==> src/rtl/nco_phase_accumulator.sv <==
// nco_phase_accumulator: strobed NCO phase source with divider, phase-continuous FTW update, offset and clear
module nco_phase_accumulator #(
  parameter int ACC_WIDTH       = 48,
  parameter int INT_ANGLE_WIDTH = 32,
  parameter int DIV_WIDTH       = 16
) (
  input  logic                              clk,
  input  logic                              rst,
  input  logic                              i_en,
  input  logic [DIV_WIDTH-1:0]              i_sample_div,
  input  logic [ACC_WIDTH-1:0]              i_ftw,
  input  logic                              i_ftw_wr,
  input  logic                              i_update_at_wrap,
  input  logic [INT_ANGLE_WIDTH-1:0]        i_phase_offset,
  input  logic                              i_phase_clr,
  output logic                              o_valid,
  output logic signed [INT_ANGLE_WIDTH-1:0] o_target_angle,
  output logic                              o_wrap,
  output logic                              o_ftw_pending
);
  logic [DIV_WIDTH-1:0]       cnt;
  logic [ACC_WIDTH-1:0]       acc, ftw_active, ftw_pend, ftw_used;
  logic [INT_ANGLE_WIDTH-1:0] ph1;
  logic                       carry_q, mode, tick, apply, v1, w1;
  always_comb begin
    tick     = i_en && cnt == i_sample_div && !i_phase_clr;
    apply    = tick && o_ftw_pending && (!mode || carry_q);
    ftw_used = apply ? ftw_pend : ftw_active;
  end
  always_ff @(posedge clk)
    if (rst) begin
      cnt            <= '0;
      acc            <= '0;
      carry_q        <= 1'b0;
      ftw_active     <= '0;
      ftw_pend       <= '0;
      mode           <= 1'b0;
      ph1            <= '0;
      w1             <= 1'b0;
      v1             <= 1'b0;
      o_valid        <= 1'b0;
      o_target_angle <= '0;
      o_wrap         <= 1'b0;
      o_ftw_pending  <= 1'b0;
    end else begin
      cnt <= (tick || !i_en || i_phase_clr) ? '0 : cnt + 1'b1;
      v1  <= tick;
      if (tick) begin
        ph1            <= acc[ACC_WIDTH-1 -: INT_ANGLE_WIDTH];
        w1             <= carry_q;
        {carry_q, acc} <= {1'b0, acc} + {1'b0, ftw_used};
      end else if (i_phase_clr) begin
        acc     <= '0;
        carry_q <= 1'b0;
      end
      if (apply)
        ftw_active <= ftw_pend;
      if (i_ftw_wr) begin
        ftw_pend      <= i_ftw;
        mode          <= i_update_at_wrap;
        o_ftw_pending <= 1'b1;
      end else if (apply)
        o_ftw_pending <= 1'b0;
      o_valid <= v1 && !i_phase_clr;
      if (v1 && !i_phase_clr) begin
        o_target_angle <= ph1 + i_phase_offset;
        o_wrap         <= w1;
      end
    end
endmodule

==> config.mk <==
export PLATFORM = asap7
export DESIGN_NAME = nco_phase_accumulator
export DESIGN_NICKNAME = d
export VERILOG_FILES = /design/src/rtl/nco_phase_accumulator.sv
export SDC_FILE = /design/constraint.sdc
export NUM_CORES = 1
export LEC_CHECK = 0
export ABC_AREA = 1
export BUFFER_PORTS_ARGS = -buffer_cell BUFx2_ASAP7_75t_R
export CAP_MARGIN = 30
export CORE_MARGIN = 1
export CORE_UTILIZATION = 35
export CORNER = TC
export CTS_CLUSTER_SIZE = 40
export DETAILED_ROUTE_END_ITERATION = 6
export PLACE_DENSITY = 0.55
export SLEW_MARGIN = 30
export SYNTH_ARGS = -nofsm -noshare
export SYNTH_HDL_FRONTEND = slang
export SYNTH_SLANG_ARGS = --single-unit
==> constraint.sdc <==
# times in ps, capacitances in fF
create_clock -name clk -period 555 [get_ports clk]
set_input_delay 111 -clock clk [delete_from_list [all_inputs] [get_ports clk]]
set_output_delay 111 -clock clk [all_outputs]
set_load 0.5 [all_outputs]
# Word-level counts from Yosys, hierarchy flattened
# Cells that the tools add are included.
# totals
inputBits	102
ff_bits	231
output_inout_bits	35
word_cells	38
# classes
reduce_logical	14
n_eq_ne	1
muxes	7
add_sub_neg	3
# op_table
operator	n
$mux 48	3
$add 48x48->49	1
$add 32x32->32	1
$add 16x1->16 const B	1
$eq 16x16->1	1
$logic_and 1x1->1	5
$mux 1	4
$reduce_bool 2->1	2
$logic_not 1->1	3
$logic_or 1x1->1	3
$reduce_or 2->1	1

# Longest topological paths before layout
# Gate-level depths: netlist of the first run.
# depth
word_depth	8
depth_mapped	23
depth_no_buf	22

# Least setup slack after synthesis of the first run
# Ideal clock, no wire load.
# synth_timing
path_kind	input to register
startpoint	input port i_en
endpoint	register acc[32]
path_slack_ps	13.8
cell_stages	20
t_required_ps	533.5
n_path_buf	1
arrival_ps	519.7
setup_time_ps	21.5
cell_sequence	INVx1 > NOR2x2 > NAND2x1 > NOR2x1 > NAND2x1 > NOR3x2 > NAND3x2 > BUFx12f > NOR2x2 > NOR2x1 > XOR2x2 > NAND2x1 > NOR2x2 > AND2x2 > INVx1 > OA21x2 > OAI21x1 > AOI21x1 > OAI21x1 > AOI21x1
# synth_between
elab_chain_len	7
word_cells_on_any_way	8
cone_classes	add/sub: 1; mux: 2; reduce/logical: 5
# synth_rtl
item	line	text
start, declared	9	input logic i_en,
$logic_and 1x1->1 (*) (2 in series)	26	tick = i_en && cnt == i_sample_div && !i_phase_clr;
$logic_and 1x1->1 (2 in series)	27	apply = tick && o_ftw_pending && (!mode || carry_q);
$mux 48	--	
$add 48x48->49	51	{carry_q, acc} <= {1'b0, acc} + {1'b0, ftw_used};
$mux 48	48	if (tick) begin
end signal, assigned	51	
end, declared	22	logic [ACC_WIDTH-1:0] acc, ftw_active, ftw_pend, ftw_used;
# Every way passes the cells marked *; elsewhere a longest branch is shown, timed or not.
# A chain may end at the register's enable or synchronous reset.

# Worst setup path after layout of the first run
# layout_timing
startpoint	register cnt[4]
endpoint	register acc[39]
# layout_between
elab_chain_len	8
word_cells_on_any_way	9
cone_classes	add/sub: 1; eq/ne: 1; mux: 2; reduce/logical: 5
# layout_rtl
item	line	text
start, declared	21	logic [DIV_WIDTH-1:0] cnt;
start signal, assigned	46	cnt <= (tick || !i_en || i_phase_clr) ? '0 : cnt + 1'b1;
$eq 16x16->1 (*)	26	
$logic_and 1x1->1 (*) (2 in series)	26	
$logic_and 1x1->1 (2 in series)	27	
$mux 48	--	
$add 48x48->49	51	
$mux 48	48	
# Marked as above.

==> flow_summary_export.csv, run 1 <==
group,metric,value,unit
detailed_routing,dr.pass1.iters,4,
cells_and_area,fin_nets,2830,
cts,root_buffer,"BUFx8",
detailed_routing,dr.first_iter.drc_count,234,
detailed_routing,wl_per_cell,2.342,um
yosys,yosysTopAreaCell,"DFFHQNx1",
detailed_routing,wl,7009,um
sta,setup_viol,0,
yosys,ys_ff_latch,231,
floorplanning,num_rows,102,
setup_path,worstReg2RegEnd,"acc[39]",
setup_path,r2r_setup_slack,8,ps
yosys,synth_fa_ha_area_share,0.1235,%
sta,drv_slew,0,
grt,grt.overflow.total,0,
yosys,synth_top_cell_area_share,24.81,%
yosys,synth_cell_type_count,45,
setup_path,critical_path_required,620,ps
worst_hold_path,min_path_type,"in -> reg",
detailed_routing,routed-via-count,20840,
yosys,synth_xor_area_share,4.984,%
detailed_routing,dr_wl_m4,450,um
setup_path,timing.rr.start,"cnt[4]",
sta,period_minus_slack,546.8,ps
grt,grt_pass1_wl,10650,um
yosys,ys.flop_type,"DFFHQNx1",
yosys,syn_nets,2454,
cells_and_area,syn2layout_area_growth,17.45,%
cts,cts_tree,"built",
cts,clkSlewWorstSetupHoldPaths,18,ps
cells_and_area,mostFrequentLayoutCell,"INVx1",
yosys,synth_area_leaders,"DFFHQNx1 25%, AOI21x1 12%, NAND2x1 7.8%",
flow_run,cap_viol_max_count,0,
yosys,syn_inst,2351,
sta,tns,0,ps
cts,cts_sinks,231,
detailed_routing,wirelength_m2,2932,um
setup_path,cp.arrival,611,ps
yosys,yosys.area_share.simple,28.30,%
setup_path,r2r_cells,22,
grt,track_usage,9.362,%
grt,grt_pass1_vias,19190,
sta,finalHoldViolations,0,
floorplanning,die_w,29.85,um
cells_and_area,layout_common_cells,"345 x INVx1, 282 x AOI21x1, 275 x BUFx3",
yosys,avgSynthCellArea,0.1155,sq um
yosys,synth_comb_area_leader,"compound AO/OA/AOI/OAI gates",
detailed_routing,viasPerCell,6.963,
sta,fin_crit_sh,98.52,%
detailed_routing,drc,0,
cts,cts_hold_buf,0,
cts,clk_path_buf_depth,3,
yosys,syn_area,271.5,sq um
yosys,synth_compound_area_share,32.58,%
yosys,async_flop_share,0,%
sta,slew_headroom,41.03,%
floorplanning,core_area,765.9,sq um
cts,cts_buffers,16,
cts,cts-htree-levels,1,
sta,worst_pin_slew,188.7,ps
sta,max_freq,1.829,GHz
placed_design,gp_congestion,0.5981,
placed_design,dpl.hpwl,5620,um
setup_path,crit_fanout,16,
floorplanning,die_h,29.85,um
cells_and_area,final_util,41.64,%
cells_and_area,drive_above_1_share,36.32,%
detailed_routing,dr_wl_m3,3502,um
power_and_ir_drop,peakVddDrop,2067,uV
setup_path,crit_type,"reg -> reg",
setup_path,cp-end-kind,"flip-flop",
floorplanning,initial_core_util,35.45,%
setup_path,worstSetupStartpointType,"flip-flop",
setup_path,critPathLaunch,"cnt[4]",
setup_path,cp-endpoint,"acc[39]",
yosys,yosysWarnings,1,
sta,rsz0062_at_grt,"true",
cells_and_area,nFillCells,3868,
status,status,"completed",
floorplanning,ios,137,
yosys,ys_seq_area_share,24.81,%
sta,fin_skew,9.633,ps
cells_and_area,antenna_cells,0,
grt,grt_max_degree,86,
power_and_ir_drop,p_per_area,3308,nW/um^2
detailed_routing,antenna_left,0,
placed_design,numPortBuffers,136,
floorplanning,die_area,891.1,sq um
cts,clk_latency,88,ps
power_and_ir_drop,leakage,337.1,nW
area by class of cell:
cell class	instances	area (sq um)	area share, %
clock buffers	24	6.328	1.984
clock inverters	4	0.3937	0.1235
inverters	369	16.53	5.185
multi-input cells	1659	180.0	56.44
flip-flops and latches	231	67.40	21.14
well taps	256	7.465	2.341
repair buffers	450	40.77	12.78
power breakdown:
part	total, W	switching [W]	leakage, nW	internal (W)
Combinational	0.000111	0.0000623	276	0.0000482
Sequential	0.000507	0.00000579	51.1	0.000501
Clock	0.000437	0.000196	10.2	0.000242
Total	0.00105	0.000264	337	0.000791
worst min path at each step:
stage	start	to	slack [ps]	cells past startpoint
2_1_floorplan	o_target_angle[1]	o_target_angle[1]	51	1
3_5_place_dp	o_wrap	o_wrap	55	1
4_1_cts	i_ftw[5]	ftw_pend[5]	40	2
3_3_place_gp	o_wrap	o_wrap	54	1
5_1_grt	i_ftw[29]	ftw_pend[29]	40	2
6_report	i_ftw[27]	ftw_pend[27]	46	2
cells in the mapped netlist (41+ instances only):
| library cell | n |
|---|---|
| AOI21x1 | 282 |
| BUFx2 | 62 |
| AO21x1 | 134 |
| OA21x2 | 195 |
| OAI21x1 | 172 |
| XNOR2x2 | 41 |
| AND3x1 | 47 |
| DFFHQNx1 | 231 |
| INVx1 | 349 |
| NAND2x2 | 41 |
| NOR2x2 | 43 |
| AND2x2 | 87 |
| NAND2x1 | 242 |
| NOR2x1 | 212 |
stage by stage:
step / setup slack [ps] / instances / hold WS (ps) / area [sq um] / power [W]
final: 8.236 / 2993 / 46.22 / 318.9 / 0.001055
after global routing: -5.788 / 2993 / 39.94 / 318.9 / 0.001080
after CTS: 1.430 / 2958 / 40.48 / 313.8 / 0.001062
after detailed placement: -54.59 / 2926 / 54.97 / 306.7 / 0.0006328
after global placement: -48.33 / 2926 / 53.53 / 306.7 / 0.0006325
after floorplan: 13.84 / 2351 / 51.38 / 271.5 / 0.0006021
critical path: stages (launching register included):
cell	delay, ps
DFFHQNx1	68
BUFx3	26
AND2x4	20
NOR2x2	13
NAND2x2	19
NOR3x2	21
INVx2	15
NOR2x2	22
BUFx12f	27
AOI21x1	31
INVx1	19
AOI21x1	20
NOR2x2	20
NAND2x2	19
NOR2x1	22
NAND2x1	18
BUFx3	20
OAI21x1	15
AOI21x1	32
OAI21x1	16
AOI21x1	16
NAND2x1	17
AOI21x1	14
flip-flops by register name, indices dropped and copies added (netlist names):
signal,cells
acc,48
o_target_angle,32
o_wrap,1
ftw_active,48
o_valid,1
carry_q,1
w1,1
ftw_pend,48
ph1,32
o_ftw_pending,1
v1,1
cnt,16
mode,1
layer usage:
metal,vias to the layer above,global-route usage (%),share of wire [%]
M7,-,0,0
M6,0,0,0
M5,0,1.279,1.8
M4,105,1.526,6.4
M3,858,19.68,50
M2,11550,22.69,42
M1,8324,-,-
cells by family (layout without fill, tap and decap cells):
logic type / count (synthesis) / count (layout)
AO/OA/AOI/OAI: 812 / 812
XOR/XNOR: 84 / 84
adder cells (fa/ha/maj): 2 / 2
buffers and inverters: 461 / 847
flip-flops: 231 / 231
AND/OR/NAND/NOR: 761 / 761
repair_timing:
action,CTS,global route
endpoints found under the setup margin,2,25
hold endpoints to repair,0,0
setup buffers,4,33
pin swaps,0,22
gates resized for setup,3,25
Power figures use the tool's default switching activity.
==> run 2: changes to the inputs <==
- CELL_PAD_IN_SITES_DETAIL_PLACEMENT: default -> 0
- CELL_PAD_IN_SITES_GLOBAL_PLACEMENT: default -> 2
- PLACE_DENSITY: 0.55 -> default
- PLACE_DENSITY_LB_ADDON: default -> 0.1
==> run 2 against run 1 <==
Effect of this change: clock skew fell by 0.21 ps; fmax is essentially flat; cell count up 0.94%; die area stayed put; combinational power barely moved; design area is 1.3% higher; global-route usage up 0.52 points; critical path depth decreased by 3; wire length rose by 5.6%; sequential power about the same; critical endpoint is now acc[19]; largest cell class unchanged.
==> flow_summary_export.csv, run 2 (synthesis gave the netlist of run 1 again) <==
group,metric,value,unit
sta,slew_headroom,35.84,%
setup_path,crit_fanout,7,
detailed_routing,wl,7401,um
sta,finalHoldViolations,0,
cells_and_area,drive_above_1_share,37.40,%
setup_path,crit_type,"reg -> reg",
setup_path,worstSetupStartpointType,"flip-flop",
grt,grt_max_degree,75,
sta,fin_crit_sh,98.54,%
sta,setup_viol,0,
cells_and_area,mostFrequentLayoutCell,"INVx1",
worst_hold_path,min_path_type,"in -> reg",
cells_and_area,layout_common_cells,"344 x INVx1, 298 x BUFx3, 282 x AOI21x1",
detailed_routing,wl_per_cell,2.450,um
floorplanning,die_area,891.1,sq um
power_and_ir_drop,power.share.clock,42.8,%
placed_design,numPortBuffers,136,
cells_and_area,fin_nets,2857,
sta,worst_pin_slew,205.3,ps
floorplanning,core_area,765.9,sq um
sta,rsz0062_at_grt,"true",
detailed_routing,dr.pass1.iters,3,
sta,fin_skew,9.423,ps
floorplanning,num_rows,102,
cts,root_buffer,"BUFx8",
detailed_routing,dr.first_iter.drc_count,230,
detailed_routing,viasPerCell,6.823,
power_and_ir_drop,report.power.total,0.001077,W
status,status,"completed",
cts,cts_buffers,17,
cts,cts_sinks,231,
grt,track_usage,9.879,%
power_and_ir_drop,intPower,0.0007936,W
cells_and_area,antenna_cells,0,
cells_and_area,final_util,42.17,%
cts,cts-htree-levels,1,
setup_path,cp-end-kind,"flip-flop",
detailed_routing,routed-via-count,20610,
power_and_ir_drop,p_switching,0.0002835,W
grt,grt.overflow.total,0,
flow_run,cap_viol_max_count,0,
setup_path,worstPathCellList,"BUFx6f > XOR2x2 > NAND3x1 > INVx1 > NAND2x1 > NOR3x2 > BUFx4f > AOI21x1 > OAI21x1 > NAND2x1 > NOR2x1 > NAND2x1 > OAI21x1 > AOI21x1 > OAI21x1 > BUFx6f > AOI21x1 > OA21x2 > OA21x2",
cts,clk_latency,91,ps
power_and_ir_drop,p_per_area,3336,nW/um^2
setup_path,crit_slowest_cell,"DFFHQNx2",
setup_path,critical_path_required,630,ps
placed_design,dpl.hpwl,5966,um
floorplanning,ios,137,
placed_design,gp_congestion,0.5858,
floorplanning,initial_core_util,35.45,%
power_and_ir_drop,p_sw_share,26.31,%
sta,max_freq,1.828,GHz
power_and_ir_drop,leakage,344.1,nW
cts,cts_tree,"built",
grt,grt_pass1_wl,11060,um
power_and_ir_drop,p_comb_share,10.2,%
floorplanning,die_h,29.85,um
setup_path,path_buf_inv,4,
sta,period_minus_slack,546.9,ps
setup_path,cp.arrival,622,ps
floorplanning,die_w,29.85,um
detailed_routing,antenna_left,0,
cts,clkSlewWorstSetupHoldPaths,16,ps
grt,grt_pass1_vias,19190,
cts,clk_path_buf_depth,3,
power_and_ir_drop,peakVddDrop,1974,uV
cells_and_area,top_regs,"acc x48, ftw_active x48, ftw_pend x48",
power_and_ir_drop,sequentialPowerShare,47.0,%
setup_path,critical_path.top_delay_family,"compound AO/OA/AOI/OAI gates",
cells_and_area,syn2layout_area_growth,18.96,%
detailed_routing,drc,0,
setup_path,critPathMaxStageDelay,69,ps
sta,drv_slew,0,
-- run 2: cell count changes in the layout (fill, tap and decap cells not counted), sizes merged --
cell     change
BUF         +24
CKINVDC      +3
INV          +1
-- run 2: timing repair --
action | CTS | global route
pin swaps | 0 | 53
cloned | 0 | 1
setup buffers | 0 | 50
setup endpoints to repair | 9 | 29
hold buffers | 0 | 0
gates resized for setup | 2 | 43
-- run 2: worst paths after layout --
| path | from | endpoint | slack, ps | cells after the start |
|---|---|---|---|---|
| max | cnt[15] | acc[19] | 8 | 19 |
| max reg2reg | cnt[15] | acc[19] | 8 | 19 |
| min | i_ftw[0] | ftw_pend[0] | 44 | 2 |
| min reg2reg | acc[36] | ph1[20] | 55 | 1 |
-- run 2: power by group through the flow --
stage | Clock [W] | Combinational, W | Sequential, W
floorplan | 0 | 0.0000799 | 0.000522
global placement | 0 | 0.000110 | 0.000523
detailed placement | 0 | 0.000110 | 0.000523
CTS | 0.000469 | 0.000110 | 0.000507
global route | 0.000484 | 0.000117 | 0.000505
finish | 0.000461 | 0.000110 | 0.000506
-- run 2: area by class of cell --
class | instances | area (sq um)
Clock inverter | 8 | 1.516
Timing Repair Buffer | 476 | 43.20
Tap cell | 256 | 7.465
Clock buffer | 22 | 6.153
Fill cell | 4127 | 442.9
Multi-Input combinational cell | 1659 | 180.7
Inverter | 369 | 16.55
Sequential cell | 231 | 67.42
-- run 2: worst reg2reg max path, stage by stage (launching register included) --
cell and delay [ps]:
DFFHQNx2 69, BUFx6f 26, XOR2x2 29, NAND3x1 20
INVx1 13, NAND2x1 23, NOR3x2 31, BUFx4f 40
AOI21x1 25, OAI21x1 20, NAND2x1 27, NOR2x1 23
NAND2x1 22, OAI21x1 21, AOI21x1 33, OAI21x1 27
BUFx6f 25, AOI21x1 12, OA21x2 26, OA21x2 20
-- run 2: metrics by stage --
step	std cells	hold WS (ps)	cell area [sq um]	setup TNS, ps	setup WS (ps)
3_5_place_dp	2940	54.59	307.6	-1271	-55.47
6_report	3021	43.88	323.0	0	8.087
3_3_place_gp	2940	54.15	307.6	-1223	-54.73
2_1_floorplan	2351	51.38	271.5	0	13.84
4_1_cts	2970	37.80	315.3	0	0.8754
5_1_grt	3021	36.07	323.0	-129.3	-13.45
-- run 2: per-layer routing --
layer / up-vias / GRT usage [%] / wire, um
M1: 8377 / - / -
M2: 11510 / 22.87 / 3070
M3: 611 / 21.80 / 3851
M4: 114 / 1.526 / 353
M5: 0 / 1.256 / 125
M6: 0 / 0 / 0
M7: - / 0 / 0
==> run 3: changes to the inputs <==
- CELL_PAD_IN_SITES_DETAIL_PLACEMENT: 0 -> default
- CELL_PAD_IN_SITES_GLOBAL_PLACEMENT: 2 -> default
- PLACE_DENSITY_LB_ADDON: 0.1 -> default
==> run 3 against run 2 <==
Effect of this change: cell count down 0.96%; design area shrank 1.2%; setup slack gained 1.7 ps; register-to-register slack improved by 2 ps; clock skew decreased by 0.22 ps; die area did not move; count of clock-buffer cells in the layout increased by 2; power rose by 1.2%; critical path depth increased by 3; first-iteration DRC count grew 23%.
==> flow_summary_export.csv, run 3 (synthesis gave the netlist of run 1 again) <==
group,metric,value,unit
status,status,"completed",
sta,fin_skew,9.205,ps
sta,finalHoldViolations,0,
power_and_ir_drop,peakVddDrop,3414,uV
setup_path,cp.arrival,617,ps
cts,cts_sinks,231,
cells_and_area,mostFrequentLayoutCell,"INVx1",
setup_path,critical_path_required,627,ps
placed_design,dp_cells,2933,
cts,root_buffer,"BUFx8",
grt,grt_pass1_vias,19050,
cells_and_area,nFillCells,3769,
sta,drv_slew,0,
power_and_ir_drop,p_per_area,3420,nW/um^2
detailed_routing,dr_wl_m4,499,um
grt,track_usage,9.104,%
detailed_routing,antenna_left,0,
setup_path,crit_slowest_cell,"DFFHQNx2",
worst_hold_path,min_path_type,"in -> reg",
floorplanning,num_rows,102,
setup_path,worstPathCellList,"BUFx3 > OAI22x1 > NOR2x1 > NAND2x1 > NOR3x2 > NAND3x2 > BUFx6f > BUFx6f > NOR2x2 > NOR2x1 > XOR2x2 > BUFx6f > NAND2x1 > NOR2x1 > NAND2x1 > NOR2x1 > OAI21x1 > NAND2x2 > AND2x2 > OAI21x1 > NAND2x1 > AOI21x1",
setup_path,crit_type,"reg -> reg",
setup_path,r2r_setup_slack,10,ps
cts,clk_latency,88,ps
sta,hold_slack,44.04,ps
cts,cts_hold_buf,0,
placed_design,postPlaceCellArea,307.4,sq um
detailed_routing,drc,0,
cells_and_area,antenna_cells,0,
grt,grt.overflow.total,0,
cells_and_area,top_regs,"acc x48, ftw_active x48, ftw_pend x48",
cells_and_area,fin_nets,2829,
sta,setup_viol,0,
cts,clkSlewWorstSetupHoldPaths,18,ps
floorplanning,initial_core_util,35.45,%
placed_design,gp_congestion,0.6162,
setup_path,cp-end-kind,"flip-flop",
power_and_ir_drop,p_sw_share,24.66,%
sta,slew_headroom,33.75,%
cts,cts_buffers,16,
sta,period_minus_slack,545.2,ps
sta,rsz0062_at_grt,"true",
floorplanning,core_area,765.9,sq um
flow_run,cap_viol_max_count,0,
cells_and_area,fin_cells,2992,
floorplanning,die_h,29.85,um
sta,max_freq,1.834,GHz
placed_design,numPortBuffers,136,
cells_and_area,drive_above_1_share,36.04,%
detailed_routing,viasPerCell,6.966,
power_and_ir_drop,p_comb_share,10.1,%
cells_and_area,fin_area,319.0,sq um
sta,fin_crit_sh,98.23,%
cts,clk_path_buf_depth,3,
cells_and_area,syn2layout_area_growth,17.50,%
power_and_ir_drop,power.share.clock,43.4,%
grt,grt_pass1_wl,10380,um
placed_design,pre_cts_ws,-50.43,ps
detailed_routing,dr.first_iter.drc_count,284,
power_and_ir_drop,p_switching,0.0002690,W
detailed_routing,wirelength_m2,2832,um
detailed_routing,wl,6904,um
power_and_ir_drop,leakage,336.0,nW
power_and_ir_drop,sequentialPowerShare,46.4,%
cts,cts-htree-levels,1,
cts,cts_tree,"built",
cells_and_area,final_util,41.65,%
setup_path,critPathMaxStageDelay,77,ps
floorplanning,ios,137,
detailed_routing,wl_per_cell,2.307,um
setup_path,crit_fanout,6,
setup_path,worstSetupStartpointType,"flip-flop",
grt,grt_max_degree,75,
sta,setup_slack,9.827,ps
floorplanning,die_w,29.85,um
floorplanning,die_area,891.1,sq um
cells_and_area,layout_common_cells,"346 x INVx1, 282 x AOI21x1, 280 x BUFx3",
sta,worst_pin_slew,212.0,ps
detailed_routing,dr_wl_m3,3420,um
placed_design,dpl.hpwl,5503,um
detailed_routing,dr.pass1.iters,4,
detailed_routing,routed-via-count,20840,
power_and_ir_drop,intPower,0.0008215,W
-- run 3: timing repair --
action / CTS / global route
setup buffers: 0 / 26
setup endpoints to repair: 0 / 25
resized for setup: 0 / 14
-- run 3: worst paths after layout --
path | end | from | depth (start not counted)
worst min register to register | o_target_angle[1] | o_target_angle[1] | 1
worst max register to register | acc[45] | cnt[8] | 22
worst max-delay path | acc[45] | cnt[8] | 22
worst min-delay path | ftw_pend[43] | i_ftw[43] | 2
-- run 3: layout make-up --
| cell class | instances | area (sq um) | area share [%] |
|---|---|---|---|
| clock inverters | 4 | 0.8748 | 0.2742 |
| inverters | 369 | 16.52 | 5.178 |
| repair buffers | 449 | 40.21 | 12.61 |
| multi-input cells | 1659 | 179.5 | 56.28 |
| well taps | 256 | 7.465 | 2.340 |
| flip-flops and latches | 231 | 67.43 | 21.14 |
| clock buffers | 24 | 6.969 | 2.185 |
-- run 3: power groups by stage --
stage	sequential, W	clock, W	combinational, W
finish	0.000507	0.000474	0.000111
global route	0.000506	0.000492	0.000116
CTS	0.000507	0.000479	0.000109
detailed placement	0.000523	0	0.000109
global placement	0.000523	0	0.000109
floorplan	0.000522	0	0.0000799
-- run 3: routing by layer --
metal / vias to the layer above / global-route usage [%] / share of wire (%)
M4: 109 / 1.405 / 7.2
M5: 2 / 1.315 / 2.2
M7: - / 0 / 0
M6: 0 / 0 / 0
M2: 11540 / 22.13 / 41
M1: 8322 / - / -
M3: 872 / 19.10 / 50
-- run 3: worst max-delay path, delay by kind of cell (launching register included) --
kind	cells	cell delay, ps
simple gates	13	255
xor+xnor	1	34
buf+inv	4	99
compound gates	4	55
flops	1	77
-- run 3: through the flow --
| step | power, W | TNS [ps] |
|---|---|---|
| final | 0.001091 | 0 |
| after global routing | 0.001114 | -12.62 |
| after detailed placement | 0.0006320 | -1015 |
| after global placement | 0.0006319 | -855.0 |
| after floorplan | 0.0006021 | 0 |
| after CTS | 0.001095 | 0 |
